**src/rtl/sat_counter.sv**
```systemverilog
// CW-bit up counter with enable and synchronous clear; sticks at all-ones
// instead of wrapping.
module sat_counter #(
    parameter int CW = 8
) (
    input  logic          clk,
    input  logic          rst,
    input  logic          clr,
    input  logic          en,
    output logic [CW-1:0] count
);

    always_ff @(posedge clk or posedge rst) begin
        if (rst) begin
            count <= '0;
        end else if (clr) begin
            count <= '0;
        end else if (en && (count != '1)) begin
            count <= count + CW'(1);
        end
    end

endmodule

```
**config.mk**
```make
export PLATFORM = ihp-sg13g2
export DESIGN_NAME = sat_counter
export DESIGN_NICKNAME = d
export VERILOG_FILES = /design/src/rtl/sat_counter.sv
export SDC_FILE = /design/constraint.sdc
export NUM_CORES = 1
export LEC_CHECK = 0
export BUFFER_PORTS_ARGS = -buffer_cell sg13g2_buf_2
export CAP_MARGIN = 15
export CORE_AREA = 18 18 81 84
export CTS_BUF_LIST = sg13g2_buf_8
export DETAILED_ROUTE_END_ITERATION = 12
export DIE_AREA = 0 0 99 102
export GPL_TIMING_DRIVEN = 0
export SYNTH_ARGS = -nofsm -noshare
export SYNTH_HDL_FRONTEND = slang
export SYNTH_SLANG_ARGS = --single-unit
```
**constraint.sdc**
```tcl
create_clock -name clk -period 1.1 [get_ports clk]
set_clock_uncertainty 0.15 [all_clocks]
set_input_delay 0.165 -clock clk [delete_from_list [all_inputs] [get_ports clk]]
set_output_delay 0.165 -clock clk [all_outputs]
set_load 0.01 [all_outputs]
```
**ihp-sg13g2_excerpts/config.mk**
```make
# From ihp-sg13g2/config.mk (excerpt)
# The design's config.mk overrides what is set with ?=.
export DONT_USE_CELLS += \
sg13g2_lgcp_1 \
sg13g2_sighold \
sg13g2_slgcp_1 \
sg13g2_dfrbp_2
export IO_PLACER_V ?= Metal2
export IO_PLACER_H ?= Metal3
export MIN_ROUTING_LAYER    ?= Metal2
export MAX_ROUTING_LAYER    ?= Metal5
```
**ihp-sg13g2_excerpts/tech.lef**
```lef
# From ihp-sg13g2/lef/sg13g2_tech.lef (excerpt)
LAYER Metal1
  TYPE ROUTING ;
  DIRECTION HORIZONTAL ;
  PITCH 0.42 ;
  WIDTH 0.16 ;
END Metal1
LAYER Metal2
  TYPE ROUTING ;
  DIRECTION VERTICAL ;
  PITCH 0.48 ;
  WIDTH 0.20 ;
END Metal2
LAYER Metal3
  TYPE ROUTING ;
  DIRECTION HORIZONTAL ;
  PITCH 0.42 ;
  WIDTH 0.20 ;
END Metal3
LAYER Metal4
  TYPE ROUTING ;
  DIRECTION VERTICAL ;
  PITCH 0.48 ;
  WIDTH 0.20 ;
END Metal4
LAYER Metal5
  TYPE ROUTING ;
  DIRECTION HORIZONTAL ;
  PITCH 0.42 ;
  WIDTH 0.20 ;
END Metal5
# From ihp-sg13g2/lef/sg13g2_stdcell.lef (excerpt)
SITE CoreSite
  CLASS CORE ;
  SIZE 0.48 BY 3.78 ;
END CoreSite
```
**ihp-sg13g2_excerpts/setRC.tcl**
```tcl
# From ihp-sg13g2/setRC.tcl (excerpt)
# Resistance in kohm and capacitance in pF, per um of wire. Final timing uses extracted values instead.
set_layer_rc -layer Metal2 -resistance 2.53519E-03 -capacitance 1.69121E-04
set_layer_rc -layer Metal3 -resistance 1.54329E-03 -capacitance 1.82832E-04
set_layer_rc -layer Metal4 -resistance 6.31424E-04 -capacitance 1.66454E-04
set_layer_rc -layer Metal5 -resistance 6.84051E-04 -capacitance 8.57431E-05
set_wire_rc -signal -resistance 2.07259E-03 -capacitance 1.73072E-04
set_wire_rc -clock -resistance 2.48603E-03 -capacitance 1.44812E-04
```
**ihp-sg13g2_excerpts/cells.lib**
```liberty
/* An excerpt, not the whole library; the values are those that the flow read. Cells: for some kinds
   of gate, the type with the most total area after synthesis of run 1. Some cells of the worst
   setup path after layout of run 1 are included. Some of that path's arcs have their delay table,
   in full. Further tables are examples, with their first few index points only. Everything else is
   left out. */
/* ihp-sg13g2/lib/sg13g2_stdcell_typ_1p20V_25C.lib */
library (sg13g2_stdcell_typ_1p20V_25C) {
  delay_model : table_lookup;
  capacitive_load_unit (1,pf);
  leakage_power_unit : "1pW";
  time_unit : "1ns";
  voltage_unit : "1V";
  input_threshold_pct_fall : 50;
  input_threshold_pct_rise : 50;
  nom_temperature : 25;
  nom_voltage : 1.2;
  output_threshold_pct_fall : 50;
  output_threshold_pct_rise : 50;
  slew_lower_threshold_pct_fall : 20;
  slew_lower_threshold_pct_rise : 20;
  slew_upper_threshold_pct_fall : 80;
  slew_upper_threshold_pct_rise : 80;
  operating_conditions (sg13g2_stdcell_typ_1p20V_25C) {
    process : 1;
    temperature : 25;
    voltage : 1.2;
  }
  power_lut_template (POWER_7x7ds1) {
    variable_1 : input_transition_time;
    variable_2 : total_output_net_capacitance;
  }
  lu_table_template (TIMING_DELAY_7x7ds1) {
    variable_1 : input_net_transition;
    variable_2 : total_output_net_capacitance;
  }
  power_lut_template (passive_POWER_7x1ds1) {
    variable_1 : input_transition_time;
  }
  cell (sg13g2_a21oi_1) {
    area : 9.072;
    cell_leakage_power : 114.477;
    pin (Y) {
      direction : "output";
      function : "!((A1*A2)+B1)";
      max_capacitance : 0.3;
      internal_power () {
        related_pin : "B1";
        rise_power (POWER_7x7ds1) {
          index_1 ("0.0186, 0.0966, 0.174");
          index_2 ("0.001, 0.0234");
          values ( \
            "0.00220478, 0.00264468", \
            "0.00214634, 0.00240001", \
            "0.00229774, 0.00232475" \
          );
        }
      }
    }
    pin (A1) {
      direction : "input";
      capacitance : 0.00301392;
      rise_capacitance : 0.00298592;
      fall_capacitance : 0.00304192;
    }
    pin (A2) {
      direction : "input";
      capacitance : 0.00304949;
      rise_capacitance : 0.00309582;
      fall_capacitance : 0.00300316;
    }
    pin (B1) {
      direction : "input";
      capacitance : 0.00287829;
      rise_capacitance : 0.0029488;
      fall_capacitance : 0.00280779;
    }
  }
  cell (sg13g2_and4_1) {
    area : 14.5152;
    cell_leakage_power : 151.909;
    pin (X) {
      direction : "output";
      function : "(A*B*C*D)";
      max_capacitance : 0.3;
    }
    pin (A) {
      direction : "input";
      capacitance : 0.00236977;
      rise_capacitance : 0.0023564;
      fall_capacitance : 0.00238314;
    }
    pin (B) {
      direction : "input";
      capacitance : 0.00249579;
      rise_capacitance : 0.00253026;
      fall_capacitance : 0.00246131;
    }
    pin (C) {
      direction : "input";
      capacitance : 0.00249119;
      rise_capacitance : 0.00253497;
      fall_capacitance : 0.00244741;
    }
    pin (D) {
      direction : "input";
      capacitance : 0.00249915;
      rise_capacitance : 0.00255237;
      fall_capacitance : 0.00244592;
    }
  }
  cell (sg13g2_and4_2) {
    area : 16.3296;
    pin (X) {
      direction : "output";
      function : "(A*B*C*D)";
      max_capacitance : 0.6;
      timing () {
        related_pin : "B";
        timing_sense : positive_unate;
        timing_type : combinational;
        cell_rise (TIMING_DELAY_7x7ds1) {
          index_1 ("0.0186, 0.0966, 0.174, 0.3294, 0.6408, 1.263, 2.5074");
          index_2 ("0.001, 0.0468, 0.078, 0.1296, 0.216, 0.36, 0.6");
          values ( \
            "0.155848, 0.25536, 0.30266, 0.376285, 0.496737, 0.69657, 1.02923", \
            "0.186775, 0.286222, 0.333966, 0.40784, 0.528726, 0.729299, 1.0614", \
            "0.213057, 0.31363, 0.361474, 0.435589, 0.556512, 0.756445, 1.08883", \
            "0.255704, 0.359395, 0.407489, 0.482379, 0.603375, 0.803227, 1.13588", \
            "0.320903, 0.430683, 0.48027, 0.554422, 0.675076, 0.875278, 1.20759", \
            "0.414826, 0.538418, 0.589043, 0.663242, 0.784082, 0.982781, 1.3152", \
            "0.547761, 0.693038, 0.749237, 0.828113, 0.949777, 1.14785, 1.47862" \
          );
        }
      }
    }
    pin (A) {
      direction : "input";
      capacitance : 0.00237367;
      rise_capacitance : 0.00236495;
      fall_capacitance : 0.0023824;
    }
    pin (B) {
      direction : "input";
      capacitance : 0.00249258;
      rise_capacitance : 0.00253172;
      fall_capacitance : 0.00245345;
    }
    pin (C) {
      direction : "input";
      capacitance : 0.00249039;
      rise_capacitance : 0.00253879;
      fall_capacitance : 0.00244199;
    }
    pin (D) {
      direction : "input";
      capacitance : 0.0024971;
      rise_capacitance : 0.00255491;
      fall_capacitance : 0.00243929;
    }
  }
  cell (sg13g2_dfrbpq_1) {
    area : 48.9888;
    cell_leakage_power : 510.516;
    pin (Q) {
      direction : "output";
      function : "IQ";
      max_capacitance : 0.3;
      timing () {
        related_pin : "CLK";
        timing_sense : non_unate;
        timing_type : rising_edge;
        cell_rise (TIMING_DELAY_7x7ds1) {
          index_1 ("0.0186, 0.0966, 0.174, 0.3294, 0.6408, 1.263, 2.5074");
          index_2 ("0.001, 0.0234, 0.039, 0.0648, 0.108, 0.18, 0.3");
          values ( \
            "0.156312, 0.221556, 0.264872, 0.336742, 0.456284, 0.655461, 0.98727", \
            "0.193883, 0.259702, 0.303134, 0.374646, 0.494267, 0.693571, 1.02603", \
            "0.219552, 0.28525, 0.328671, 0.400172, 0.519756, 0.718981, 1.05283", \
            "0.258003, 0.323679, 0.367198, 0.438686, 0.558207, 0.75734, 1.0894", \
            "0.313349, 0.378983, 0.422406, 0.494019, 0.613563, 0.812697, 1.14462", \
            "0.389671, 0.455303, 0.498808, 0.570266, 0.689911, 0.889149, 1.22102", \
            "0.492522, 0.55849, 0.601935, 0.673454, 0.793027, 0.992345, 1.32417" \
          );
        }
      }
    }
    pin (CLK) {
      direction : "input";
      capacitance : 0.00276968;
      rise_capacitance : 0.00296935;
      fall_capacitance : 0.00253673;
      internal_power () {
        rise_power (passive_POWER_7x1ds1) {
          index_1 ("0.0186, 0.0966, 0.174");
          values ( \
            "0.0110468, 0.0106605, 0.0106869" \
          );
        }
      }
    }
    pin (D) {
      direction : "input";
      capacitance : 0.00141962;
      rise_capacitance : 0.00140953;
      fall_capacitance : 0.00142972;
    }
    pin (RESET_B) {
      direction : "input";
      capacitance : 0.00508666;
      rise_capacitance : 0.00509659;
      fall_capacitance : 0.00507838;
    }
    ff (IQ,IQN) {
      clear : "RESET_B'";
      clocked_on : "CLK";
      next_state : "D";
    }
  }
  cell (sg13g2_inv_1) {
    area : 5.4432;
    cell_leakage_power : 63.0032;
    pin (Y) {
      direction : "output";
      function : "!(A)";
      max_capacitance : 0.3;
    }
    pin (A) {
      direction : "input";
      capacitance : 0.00286745;
      rise_capacitance : 0.0029192;
      fall_capacitance : 0.00281571;
    }
  }
  cell (sg13g2_nand3_1) {
    area : 9.072;
    pin (Y) {
      direction : "output";
      function : "!(A*B*C)";
      max_capacitance : 0.3;
      timing () {
        related_pin : "C";
        timing_sense : negative_unate;
        timing_type : combinational;
        cell_fall (TIMING_DELAY_7x7ds1) {
          index_1 ("0.0186, 0.0966, 0.174, 0.3294, 0.6408, 1.263, 2.5074");
          index_2 ("0.001, 0.0234, 0.039, 0.0648, 0.108, 0.18, 0.3");
          values ( \
            "0.0571511, 0.192513, 0.285443, 0.439264, 0.696317, 1.12471, 1.839", \
            "0.0828929, 0.223763, 0.317191, 0.471129, 0.728545, 1.15743, 1.87152", \
            "0.099889, 0.250183, 0.344842, 0.499122, 0.756678, 1.18554, 1.8998", \
            "0.123249, 0.295429, 0.395541, 0.55316, 0.811579, 1.24064, 1.95658", \
            "0.153729, 0.37037, 0.482429, 0.65214, 0.919915, 1.35218, 2.06685", \
            "0.191117, 0.4857, 0.621321, 0.817591, 1.11162, 1.56554, 2.29138", \
            "0.248953, 0.650458, 0.832689, 1.07665, 1.42319, 1.93123, 2.70611" \
          );
        }
      }
    }
    pin (A) {
      direction : "input";
      capacitance : 0.00287977;
      rise_capacitance : 0.00291574;
      fall_capacitance : 0.0028438;
    }
    pin (B) {
      direction : "input";
      capacitance : 0.00300949;
      rise_capacitance : 0.00311491;
      fall_capacitance : 0.00290407;
    }
    pin (C) {
      direction : "input";
      capacitance : 0.00297917;
      rise_capacitance : 0.00310025;
      fall_capacitance : 0.00285809;
    }
  }
  cell (sg13g2_nor3_1) {
    area : 9.072;
    cell_leakage_power : 95.0841;
    pin (Y) {
      direction : "output";
      function : "!(A+B+C)";
      max_capacitance : 0.3;
    }
    pin (A) {
      direction : "input";
      capacitance : 0.00301098;
      rise_capacitance : 0.00297013;
      fall_capacitance : 0.00305182;
    }
    pin (B) {
      direction : "input";
      capacitance : 0.00302226;
      rise_capacitance : 0.00301265;
      fall_capacitance : 0.00303188;
    }
    pin (C) {
      direction : "input";
      capacitance : 0.00289876;
      rise_capacitance : 0.00297618;
      fall_capacitance : 0.00282134;
    }
  }
}
```
== After elaboration in Yosys (flattened, before gate mapping) ==
Cells that the tools add are included.
Cells by class
  add/sub/neg operators: 1
  equal/unequal tests: 1
  muxes and demuxes: 2
  reductions and logical operators: 2
Operator list (number)
  $mux 8: 2
  $add 8x1->8 const B: 1
  $ne 8x8->1 const B: 1
  $reduce_bool 2->1: 1
  $logic_and 1x1->1: 1
Storage, ports and cells
  register bits: 8
  input bits: 4
  output and inout bits: 8
  word-level logic and storage cells: 7

== Logic depth before layout (Yosys ltp) ==
Gate-level depths: netlist of run 1.
  word-level depth: 4
  gate-level depth with buffers: 3
  depth with buffers taken out: 3

== Worst setup path before layout of run 1 ==
OpenSTA, ideal clock, no wires.
  path type: reg2reg
  start: register count[1]
  end: register count[5]
  setup time: 0.138 ns
  arrival time: 0.656 ns
  required time: 0.812 ns
  slack: 0.156 ns
  stages on the path, launching flop included: 4
  buffers on the path: 0
  clock period less this slack: 0.944 ns
  cells stage by stage: dfrbpq_1 -> and4_2 -> nand3_1 -> a221oi_1
Between the ends
  longest elaborated chain between the ends: 3
  elaborated cells between the ends (all ways): 6
  those cells by class: add/sub (1); eq/ne (1); mux (2); reduce/logical (2)
Ends and longest elaborated chain
  start, declared: line 10  | output logic [CW-1:0] count
  start signal, assigned: line 19  | count <= count + CW'(1);
  $add 8x1->8 or $ne 8x8->1 (tied branches): line 19, 18
  $mux 8 or $logic_and 1x1->1 (tied branches): line 18  | end else if (en && (count != '1)) begin
  $mux 8 or $reduce_bool 2->1 (tied branches)
Several ways; a longest one is shown, not always the timed one. The select of a mux whose other input is x is not followed.
A chain may end at the register's enable or synchronous reset.

== Final worst setup path of run 1 ==
Same ends and word-level chain as after synthesis.

== The excerpt's cells in the synthesized netlist of run 1 ==
Instances and area
  dfrbpq_1: number 8, area 391.9 sq um
  a21oi_1: number 6, area 54.4 sq um
  nor3_1: number 6, area 54.4 sq um
  and4_1: number 2, area 29.0 sq um
  inv_1: number 5, area 27.2 sq um
  nand3_1: number 3, area 27.2 sq um
  and4_2: number 1, area 16.3 sq um
  other types (8): number 12, area 121.6 sq um
  all cells: number 43, area 722.1 sq um

== Worst setup path after layout of run 1, arc by arc ==
Extracted parasitics: loads include the wires, and delays are computed at the effective capacitance, not at the whole load.
Launch
  path type: reg2reg
  clock arrival at the launching flip-flop: 0.1208 ns
Arcs
  dfrbpq_1: arc CLK->Q, edges rise->rise, input wire delay 0.0000 ns, input transition 0.0216 ns, fanout 6, output load 0.0272 pF, arc delay 0.2333 ns, output arrival 0.3542 ns
  and4_2: arc B->X, edges rise->rise, input wire delay 0.0004 ns, input transition 0.1162 ns, fanout 6, output load 0.0269 pF, arc delay 0.2496 ns, output arrival 0.6041 ns
  nand3_1: arc C->Y, edges rise->fall, input wire delay 0.0004 ns, input transition 0.0880 ns, fanout 1, output load 0.0041 pF, arc delay 0.0995 ns, output arrival 0.7041 ns
  a221oi_1: arc B1->Y, edges fall->rise, input wire delay 0.0000 ns, input transition 0.0770 ns, fanout 1, output load 0.0023 pF, arc delay 0.1274 ns, output arrival 0.8315 ns
End of the path
  arrival time: 0.8315 ns
  required time: 0.9322 ns
  slack: 0.1007 ns

==> results of run 1 <==
cell type report:
type / count / area [um2]
sequential: 8 / 392
timing repair buffer: 11 / 99.8
inverter: 5 / 27.2
clock buffer: 3 / 70.8
fill: 289 / 3120
multi-input combinational: 30 / 303
through the flow:
step	hold WS [ns]	cells	worst slack, ns
global route	0.0749	57	0.00998
global placement	0.156	54	0.104
CTS	0.0675	57	0.0973
floorplan	0.0677	43	0.156
detailed placement	0.162	54	0.0981
finish	0.0677	57	0.101
cells in the mapped netlist (all sizes together) (2+ instances only):
library cell,n,area share [%]
and3,2,3.5
nand3,3,3.8
nor3,6,7.5
a21oi,6,7.5
nand2,2,2.0
nor2,3,3.0
dfrbpq,8,54
and4,3,6.3
inv,5,3.8
critical path, stage by stage (launching register included):
cell	delay, ns
dfrbpq_1	0.23
and4_2	0.25
nand3_1	0.10
a221oi_1	0.13
routing by layer:
| layer | global-route usage [%] | wire length (um) | vias up |
|---|---|---|---|
| Metal3 | 3.38 | 590 | 6 |
| Metal2 | 5.08 | 667 | 158 |
| Metal5 | 0 | 0 | - |
| Metal4 | 0 | 38 | 0 |
| Metal1 | - | - | 191 |
layout by cell type (no fill, tap or decap):
cell      count
buf_2        11
dfrbpq_1      8
a21oi_1       6
nor3_1        6
inv_1         5
nand3_1       3
nor2_1        3
buf_8         3
and3_1        2
and4_1        2
nand2_1       2
and4_2        1
xor2_1        1
nand4_1       1
nor2b_1       1
nor4_1        1
a221oi_1      1
power by group:
part           switching, mW  internal (mW)  total (mW)
Combinational         0.0130        0.00955      0.0225
Sequential           0.00530          0.402       0.407
Clock                 0.0718          0.200       0.272
path summary, 6_finish.rpt:
path / start / end / slack, ns
max: count[1] / count[5] / 0.10
min: clr / count[7] / 0.07
max reg2reg: count[1] / count[5] / 0.10
min reg2reg: count[7] / count[7] / 0.16
max in group asynchronous: rst / count[5] / 0.51
min in group asynchronous: rst / count[0] / 0.27
cell families after synthesis:
logic type,count (synthesis),share of synthesized area (%)
DFF,8,54.3
xor gates and xnor gates,1,2.01
buffers and inverters,5,3.77
and+or+nand+nor,22,30.4
AOI/OAI and AO/OA,7,9.55
==> metrics.cfg, run 1 <==
[hold_path]
min_path_cells=2
hp-class=in2reg

[clocking]
clk_root_buffer_cell=buf_8
cts.sink_count=8
postCtsSetupBuffers=0
cts_tree=done
clkLatencyLatePin_ns=0.12
cts_made_buffers=3
cts_max_level=1
cts-hold-fix-buffers=0
clk_pin_slew_ns=0.02
ctsResizeCount=0
clock_path_buffers=2

[sta]
drv_slew=0
finalHoldViolations=0
timing.final.crit_period_ns=0.999
drv_fanout=0
fin_crit_sh_pct=90.8
clock.fmax_mhz=1000
finalSetupViolCount=0
tns_ns=0
worst_pin_slew_ns=0.208
rsz0062_at_grt=false
slew_headroom_pct=91.7

[worst_setup_path]
reg2reg_depth=3
arrival_ns=0.83
cp.required_ns=0.93
start_kind=flop
worstSetupEndpointType=flop
crit_type=reg2reg
cp_max_fo=6

[die]
ios=12
core_um2=4010
fp.dieW_um=99
initial_core_util_pct=18.0
die_h_um=102
die-area_um2=10100
tapCellCount=0
core.rowCount=17

[finish]
regMostFlops=count
drive_gt1_share_pct=26.3
fin_nets=63
top_regs=count (8)
finish.instance_area_um2=893
insertedDiodeCount=0
fin_util_pct=22.3
area_growth_pct=23.6
largest_reg_flops=8

[job]
drv_cap=0

[detailed_routing]
wl_per_cell_um=22.7
wl_um=1300
route.detailed.drc=0
vias_per_cell=6.23
via_count=355
final_antenna_net_count=0
dr.first_iter.drc_count=37
drt_first_pass_iters=4

[run_status]
status=finished, final reports clean

[placed_design]
place_area_um2=822
gp_congestion=0.454
dp_hpwl_um=1050
portBuffers=11

[global_routing]
grt_pass1_wl_um=2060
grt_overflow=0
antenna_found_initial=0
grt_pass1_vias=333
grt_max_degree=9
grt_usage_pct=2.08

[logic_synthesis]
syn_nets=47
ys.flop_type=dfrbpq_1
synthCells=43
synthesis.area_um2=722
syn-mean-instance-area_um2=16.8
synth_seq_cells=8
synth_cell_types=15
yosysWarnings=1
ys_seq_area_share_pct=54.3

[power]
power.total_mw=0.702
power_density_nw_per_um2=786
p_leak_nw=197
ir_worst_vdd_uv=2490

No activity file was read; power rests on OpenSTA's default activity.
==> inputs of run 2 (changes only) <==
--- a/config.mk
+++ b/config.mk
@@ -7,10 +7,10 @@
 export LEC_CHECK = 0
 export BUFFER_PORTS_ARGS = -buffer_cell sg13g2_buf_2
 export CAP_MARGIN = 15
-export CORE_AREA = 18 18 81 84
+export CORE_AREA = 20 20 83 86
 export CTS_BUF_LIST = sg13g2_buf_8
 export DETAILED_ROUTE_END_ITERATION = 12
-export DIE_AREA = 0 0 99 102
+export DIE_AREA = 0 0 103 106
 export GPL_TIMING_DRIVEN = 0
 export SYNTH_ARGS = -nofsm -noshare
 export SYNTH_HDL_FRONTEND = slang
==> metrics.cfg, run 2 (synthesis gave the netlist of run 1 again) <==
[run_status]
status=finished, final reports clean  ; unchanged

[die]
core.rowCount=16  ; was 17
die_h_um=106  ; was 102 um
core_um2=3770  ; was 4010 um2
die-area_um2=10900  ; was 10100 um2
fp.dieW_um=103  ; was 99 um
tapCellCount=0  ; unchanged
ios=12  ; unchanged
initial_core_util_pct=19.1  ; was 18.0%

[finish]
final_cell_mix=buf_2, dfrbpq_1, a21oi_1, nor3_1, inv_1  ; unchanged
area_growth_pct=23.6  ; unchanged
largest_reg_flops=8  ; unchanged
fin_cells=57  ; unchanged
drive_gt1_share_pct=26.3  ; unchanged
regMostFlops=count  ; unchanged
insertedDiodeCount=0  ; unchanged
final_common_cell=buf_2  ; unchanged
fin_nets=63  ; unchanged
fin_util_pct=23.7  ; was 22.3%
finish.instance_area_um2=893  ; unchanged
top_regs=count (8)  ; unchanged

[worst_setup_path]
path_cells=nand4_1 > nor3_1 > a221oi_1  ; was and4_2 > nand3_1 > a221oi_1
worst_path_largest_cell_delay_ns=0.23  ; was 0.25 ns
crit_type=reg2reg  ; unchanged
arrival_ns=0.86  ; was 0.83 ns
cp.required_ns=0.93  ; about the same
worstSetupEndpointType=flop  ; unchanged
start_kind=flop  ; unchanged
cp_slowest_cell=dfrbpq_1  ; was and4_2
cp_max_fo=6  ; unchanged

[clocking]
cts_made_buffers=3  ; unchanged
cts_tree=done  ; unchanged
ctsResizeCount=0  ; unchanged
postCtsSetupBuffers=0  ; unchanged
clkLatencyLatePin_ns=0.12  ; about the same
cts.sink_count=8  ; unchanged
clk_root_buffer_cell=buf_8  ; unchanged
cts_max_level=1  ; unchanged
cts-hold-fix-buffers=0  ; unchanged
clk_pin_slew_ns=0.02  ; about the same
clock_path_buffers=2  ; unchanged

[global_routing]
grt_max_degree=9  ; unchanged
grt_pass1_wl_um=2230  ; was 2060 um
grt_overflow=0  ; unchanged
grt_usage_pct=1.94  ; was 2.08%
grt_pass1_vias=343  ; was 333
antenna_found_initial=0  ; unchanged

[detailed_routing]
dr.first_iter.drc_count=15  ; was 37
route.detailed.drc=0  ; unchanged
final_antenna_net_count=0  ; unchanged
wl_per_cell_um=24.3  ; was 22.7 um
drt_first_pass_iters=2  ; was 4
wl_um=1390  ; was 1300 um
via_count=340  ; was 355
vias_per_cell=5.96  ; was 6.23

[sta]
rsz0062_at_grt=true  ; was false
drv_slew=0  ; unchanged
drv_fanout=0  ; unchanged
slew_headroom_pct=91.5  ; was 91.7%
fin_crit_sh_pct=93.6  ; was 90.8%
worst_pin_slew_ns=0.212  ; was 0.208 ns
finalSetupViolCount=0  ; unchanged
finalHoldViolations=0  ; unchanged
tns_ns=0  ; unchanged
timing.final.crit_period_ns=1.03  ; was 0.999 ns
fin_ws_ns=0.0704  ; was 0.101 ns
clock.fmax_mhz=971  ; was 1000 MHz

[power]
power_density_nw_per_um2=784  ; was 786 nW/um2
p_leak_nw=183  ; was 197 nW
ir_worst_vdd_uv=3670  ; was 2490 uV

[hold_path]
hp-class=in2reg  ; unchanged

[job]
drv_cap=0  ; unchanged

[placed_design]
pre_cts_slack_ns=0.0622  ; was 0.0981 ns
post-place-cells=54  ; unchanged
gp_congestion=0.488  ; was 0.454
place_area_um2=822  ; unchanged
portBuffers=11  ; unchanged
dp_hpwl_um=1130  ; was 1050 um

run 2: final timing paths:
check                         start  endpoint  slack (ns)  depth (start not counted)
max in group asynchronous       rst  count[7]        0.51                          2
hold reg to reg            count[7]  count[7]        0.16                          2
setup / recovery           count[1]  count[5]        0.07                          3
hold / removal                  clr  count[7]        0.08                          2
min in group asynchronous       rst  count[3]        0.27                          2
setup reg to reg           count[1]  count[5]        0.07                          3
run 2: per-stage QoR:
stage | hold WS (ns) | power [mW]
final | 0.0793 | 0.700
after global routing | 0.0967 | 0.718
after floorplan | 0.0677 | 0.419
after detailed placement | 0.163 | 0.434
after global placement | 0.154 | 0.432
after CTS | 0.0846 | 0.704
run 2: layout make-up:
| type | count | area [um2] |
|---|---|---|
| Multi-Input combinational cell | 30 | 303 |
| Timing Repair Buffer | 11 | 99.8 |
| Fill cell | 270 | 2880 |
| Clock buffer | 3 | 70.8 |
| Inverter | 5 | 27.2 |
| Sequential cell | 8 | 392 |
run 2: per-layer routing:
metal   track usage, %  routed length [um]  vias up
Metal1               -                   -      194
Metal2            4.64                 742      144
Metal5               0                   0        -
Metal3            3.29                 638        2
Metal4               0                   5        0
run 2: where the power goes:
group | total, mW | internal (mW) | switching [mW]
logic | 0.0231 | 0.00956 | 0.0135
registers | 0.407 | 0.402 | 0.00525
clock network | 0.270 | 0.200 | 0.0698
total | 0.700 | 0.611 | 0.0886
run 2: worst max-delay path, delay by kind of cell, from the launching register on:
| family | cells | cell delay [ns] |
|---|---|---|
| simple gates | 2 | 0.39 |
| flops | 1 | 0.23 |
| compound gates | 1 | 0.12 |
==> inputs of run 3 (changes only) <==
--- a/config.mk
+++ b/config.mk
@@ -5,6 +5,7 @@
 export SDC_FILE = /design/constraint.sdc
 export NUM_CORES = 1
 export LEC_CHECK = 0
+export ABC_AREA = 1
 export BUFFER_PORTS_ARGS = -buffer_cell sg13g2_buf_2
 export CAP_MARGIN = 15
 export CORE_AREA = 20 20 83 86
==> metrics.cfg, run 3 <==
[run_status]
status=finished, violations left  ; was finished, final reports clean
violations=negative setup slack

[finish]
regMostFlops=count  ; unchanged
final_common_cell=buf_2  ; unchanged
fin_nets=89  ; was 63
final_cell_mix=buf_2, nand2_1, buf_1, inv_1, nand3_1  ; was buf_2, dfrbpq_1, a21oi_1, nor3_1, inv_1
insertedDiodeCount=0  ; unchanged
largest_reg_flops=8  ; unchanged
drive_gt1_share_pct=32.1  ; was 26.3%
fin_util_pct=29.2  ; was 23.7%
top_regs=count (8)  ; unchanged
area_growth_pct=36.3  ; was 23.6%

[placed_design]
pre_cts_slack_ns=-0.320  ; was 0.0622 ns
gp_congestion=0.473  ; was 0.488
portBuffers=11  ; unchanged
dp_hpwl_um=1170  ; was 1130 um

[clocking]
cts_tree=done  ; unchanged
clkLatencyLatePin_ns=0.12  ; about the same
clock_path_buffers=2  ; unchanged
cts_max_level=1  ; unchanged
cts_made_buffers=3  ; unchanged
clk_root_buffer_cell=buf_8  ; unchanged
cts.sink_count=8  ; unchanged
clk_pin_slew_ns=0.03  ; was 0.02 ns
cts-hold-fix-buffers=0  ; unchanged

[logic_synthesis]
yosysWarnings=1  ; unchanged
synth_cell_types=14  ; was 15
synth_compound_area_share_pct=3.36  ; was 9.55%
synthesis.area_um2=809  ; was 722 um2
yosys-top-cells-area=dfrbpq_1, nand2_1, nand3_1  ; was dfrbpq_1, a21oi_1, nor3_1
synth_top_area_share_pct=48.4  ; was 54.3%
synth_common_cells=nand2_1, dfrbpq_1, nand3_1  ; was dfrbpq_1, a21oi_1, nor3_1
yosys.area_share.simple_pct=41.5  ; was 30.4%
yosysTopAreaCell=dfrbpq_1  ; unchanged
muxShareOfSynthArea_pct=0  ; unchanged
ys.flop_type=dfrbpq_1  ; unchanged
synthCells=58  ; was 43
yosysMostFrequentCell=nand2_1  ; was dfrbpq_1
syn_nets=62  ; was 47
synth_comb_area_leader=simple AND/OR/NAND/NOR gates  ; unchanged
ys_seq_area_share_pct=48.4  ; was 54.3%
synth_xor_area_share_pct=1.79  ; was 2.01%
synth_seq_cells=8  ; unchanged
syn-mean-instance-area_um2=14.0  ; was 16.8 um2

[sta]
slew_headroom_pct=90.7  ; was 91.5%
rsz0062_at_grt=true  ; unchanged
drv_fanout=0  ; unchanged
fin_ws_ns=-0.0881  ; was 0.0704 ns
finalSetupViolCount=8  ; was 0
finalHoldViolations=0  ; unchanged
clock.fmax_mhz=842  ; was 971 MHz
fin_crit_sh_pct=108  ; was 93.6%
timing.final.crit_period_ns=1.19  ; was 1.03 ns
worst_pin_slew_ns=0.233  ; was 0.212 ns
drv_slew=0  ; unchanged

[worst_setup_path]
reg2reg_setup_slack_ns=-0.09  ; was 0.07 ns
reg2reg_depth=7  ; was 3
cp_max_fo=3  ; was 6
start_kind=flop  ; unchanged
worstReg2RegStart=count[2]  ; was count[1]
crit_type=reg2reg  ; unchanged
worst_path_largest_cell_delay_ns=0.20  ; was 0.23 ns
reg2reg_to=count[1]  ; was count[5]
cp.required_ns=0.96  ; was 0.93 ns
arrival_ns=1.05  ; was 0.86 ns
worstSetupEndpointType=flop  ; unchanged
path_cells=nand3_1 > nor3_2 > nand4_1 > buf_2 > nand2b_1 > nand2b_1 > nor2b_1  ; was nand4_1 > nor3_1 > a221oi_1
path_common_cell=nand2b_1
cp_slowest_cell=nand4_1  ; was dfrbpq_1

[power]
p_leak_nw=170  ; was 183 nW
power_density_nw_per_um2=663  ; was 784 nW/um2
ir_worst_vdd_uv=4790  ; was 3670 uV

[global_routing]
grt_usage_pct=2.31  ; was 1.94%
grt_pass1_wl_um=2580  ; was 2230 um
grt_overflow=0  ; unchanged
antenna_found_initial=0  ; unchanged
grt_pass1_vias=426  ; was 343
grt_max_degree=9  ; unchanged

[detailed_routing]
wl_metal2_um=962  ; was 742 um
wl_per_cell_um=20.8  ; was 24.3 um
dr_wl_metal3_um=762  ; was 638 um
vias_per_cell=5.14  ; was 5.96
via_count=432  ; was 340
metal4_length_um=21  ; was 5 um
final_antenna_net_count=0  ; unchanged
drt_first_pass_iters=2  ; unchanged
wl_um=1750  ; was 1390 um
route.detailed.drc=0  ; unchanged
dr.first_iter.drc_count=19  ; was 15

[die]
ios=12  ; unchanged
core_um2=3770  ; unchanged
die_h_um=106  ; unchanged
tapCellCount=0  ; unchanged
initial_core_util_pct=21.4  ; was 19.1%
fp.dieW_um=103  ; unchanged
die-area_um2=10900  ; unchanged
core.rowCount=16  ; unchanged

[hold_path]
min_path_cells=2  ; unchanged
min_to=count[7]  ; unchanged
hp-start=clr  ; unchanged
hp-class=in2reg  ; unchanged

[job]
drv_cap=0  ; unchanged

run 3: kinds of logic (layout without fill, tap and decap cells):
kind of cell              Yosys count  after routing
AOI/OAI and AO/OA                   3              3
xor gates and xnor gates            1              1
buffers and inverters               7             33
DFF                                 8              8
and+or+nand+nor                    39             39
run 3: report_power, final:
part / internal (mW) / total, mW / switching (mW)
clock network: 0.203 / 0.285 / 0.0816
registers: 0.404 / 0.406 / 0.00205
logic: 0.0161 / 0.0404 / 0.0244
total: 0.623 / 0.731 / 0.108
run 3: area by class of cell:
type / instances / area, um2
clock buffers: 3 / 70.8
clock inverters: 1 / 5.44
fillers: 274 / 2670
inverters: 7 / 39.9
multi-input cells: 43 / 392
flip-flops and latches: 8 / 397
repair buffers: 22 / 198
run 3: worst max-delay path by stage:
stage                        start       end  slack (ns)
after detailed placement  count[2]  count[6]       -0.32
after CTS                 count[0]  count[1]       -0.15
after global placement    count[2]  count[3]       -0.31
after global routing      count[1]  count[3]       -0.19
after floorplan           count[2]  count[2]       -0.13
final                     count[2]  count[1]       -0.09
run 3: what timing repair did:
action | in CTS | in global routing
pin swaps | 4 | 6
cloned | 0 | 0
endpoints found under the hold margin | 0 | 0
setup endpoints to repair | 7 | 8
resized for setup | 1 | 6
setup buffers | 10 | 3
run 3: metrics by stage:
stage               cells  area, um2  hold slack (ns)  TNS (ns)  power (mW)
global route           84       1100           0.0502     -1.20       0.753
finish                 84       1100           0.0523    -0.515       0.731
CTS                    81       1050           0.0461    -0.895       0.736
floorplan              58        815           0.0709    -0.776       0.428
global placement       69        914            0.138     -1.90       0.444
detailed placement     70        922            0.141     -1.95       0.446
run 3: layer usage:
metal   track usage (%)  share of wire [%]  vias up
Metal5                0                  0        -
Metal4                0                1.2        0
Metal3             3.92                 44        2
Metal2             5.56                 55      182
Metal1                -                  -      248
run 3: worst max-delay path, delay by kind of cell (launching register included):
family / cells / cell delay [ns]
simple gates: 6 / 0.61
buf+inv: 1 / 0.14
flops: 1 / 0.18
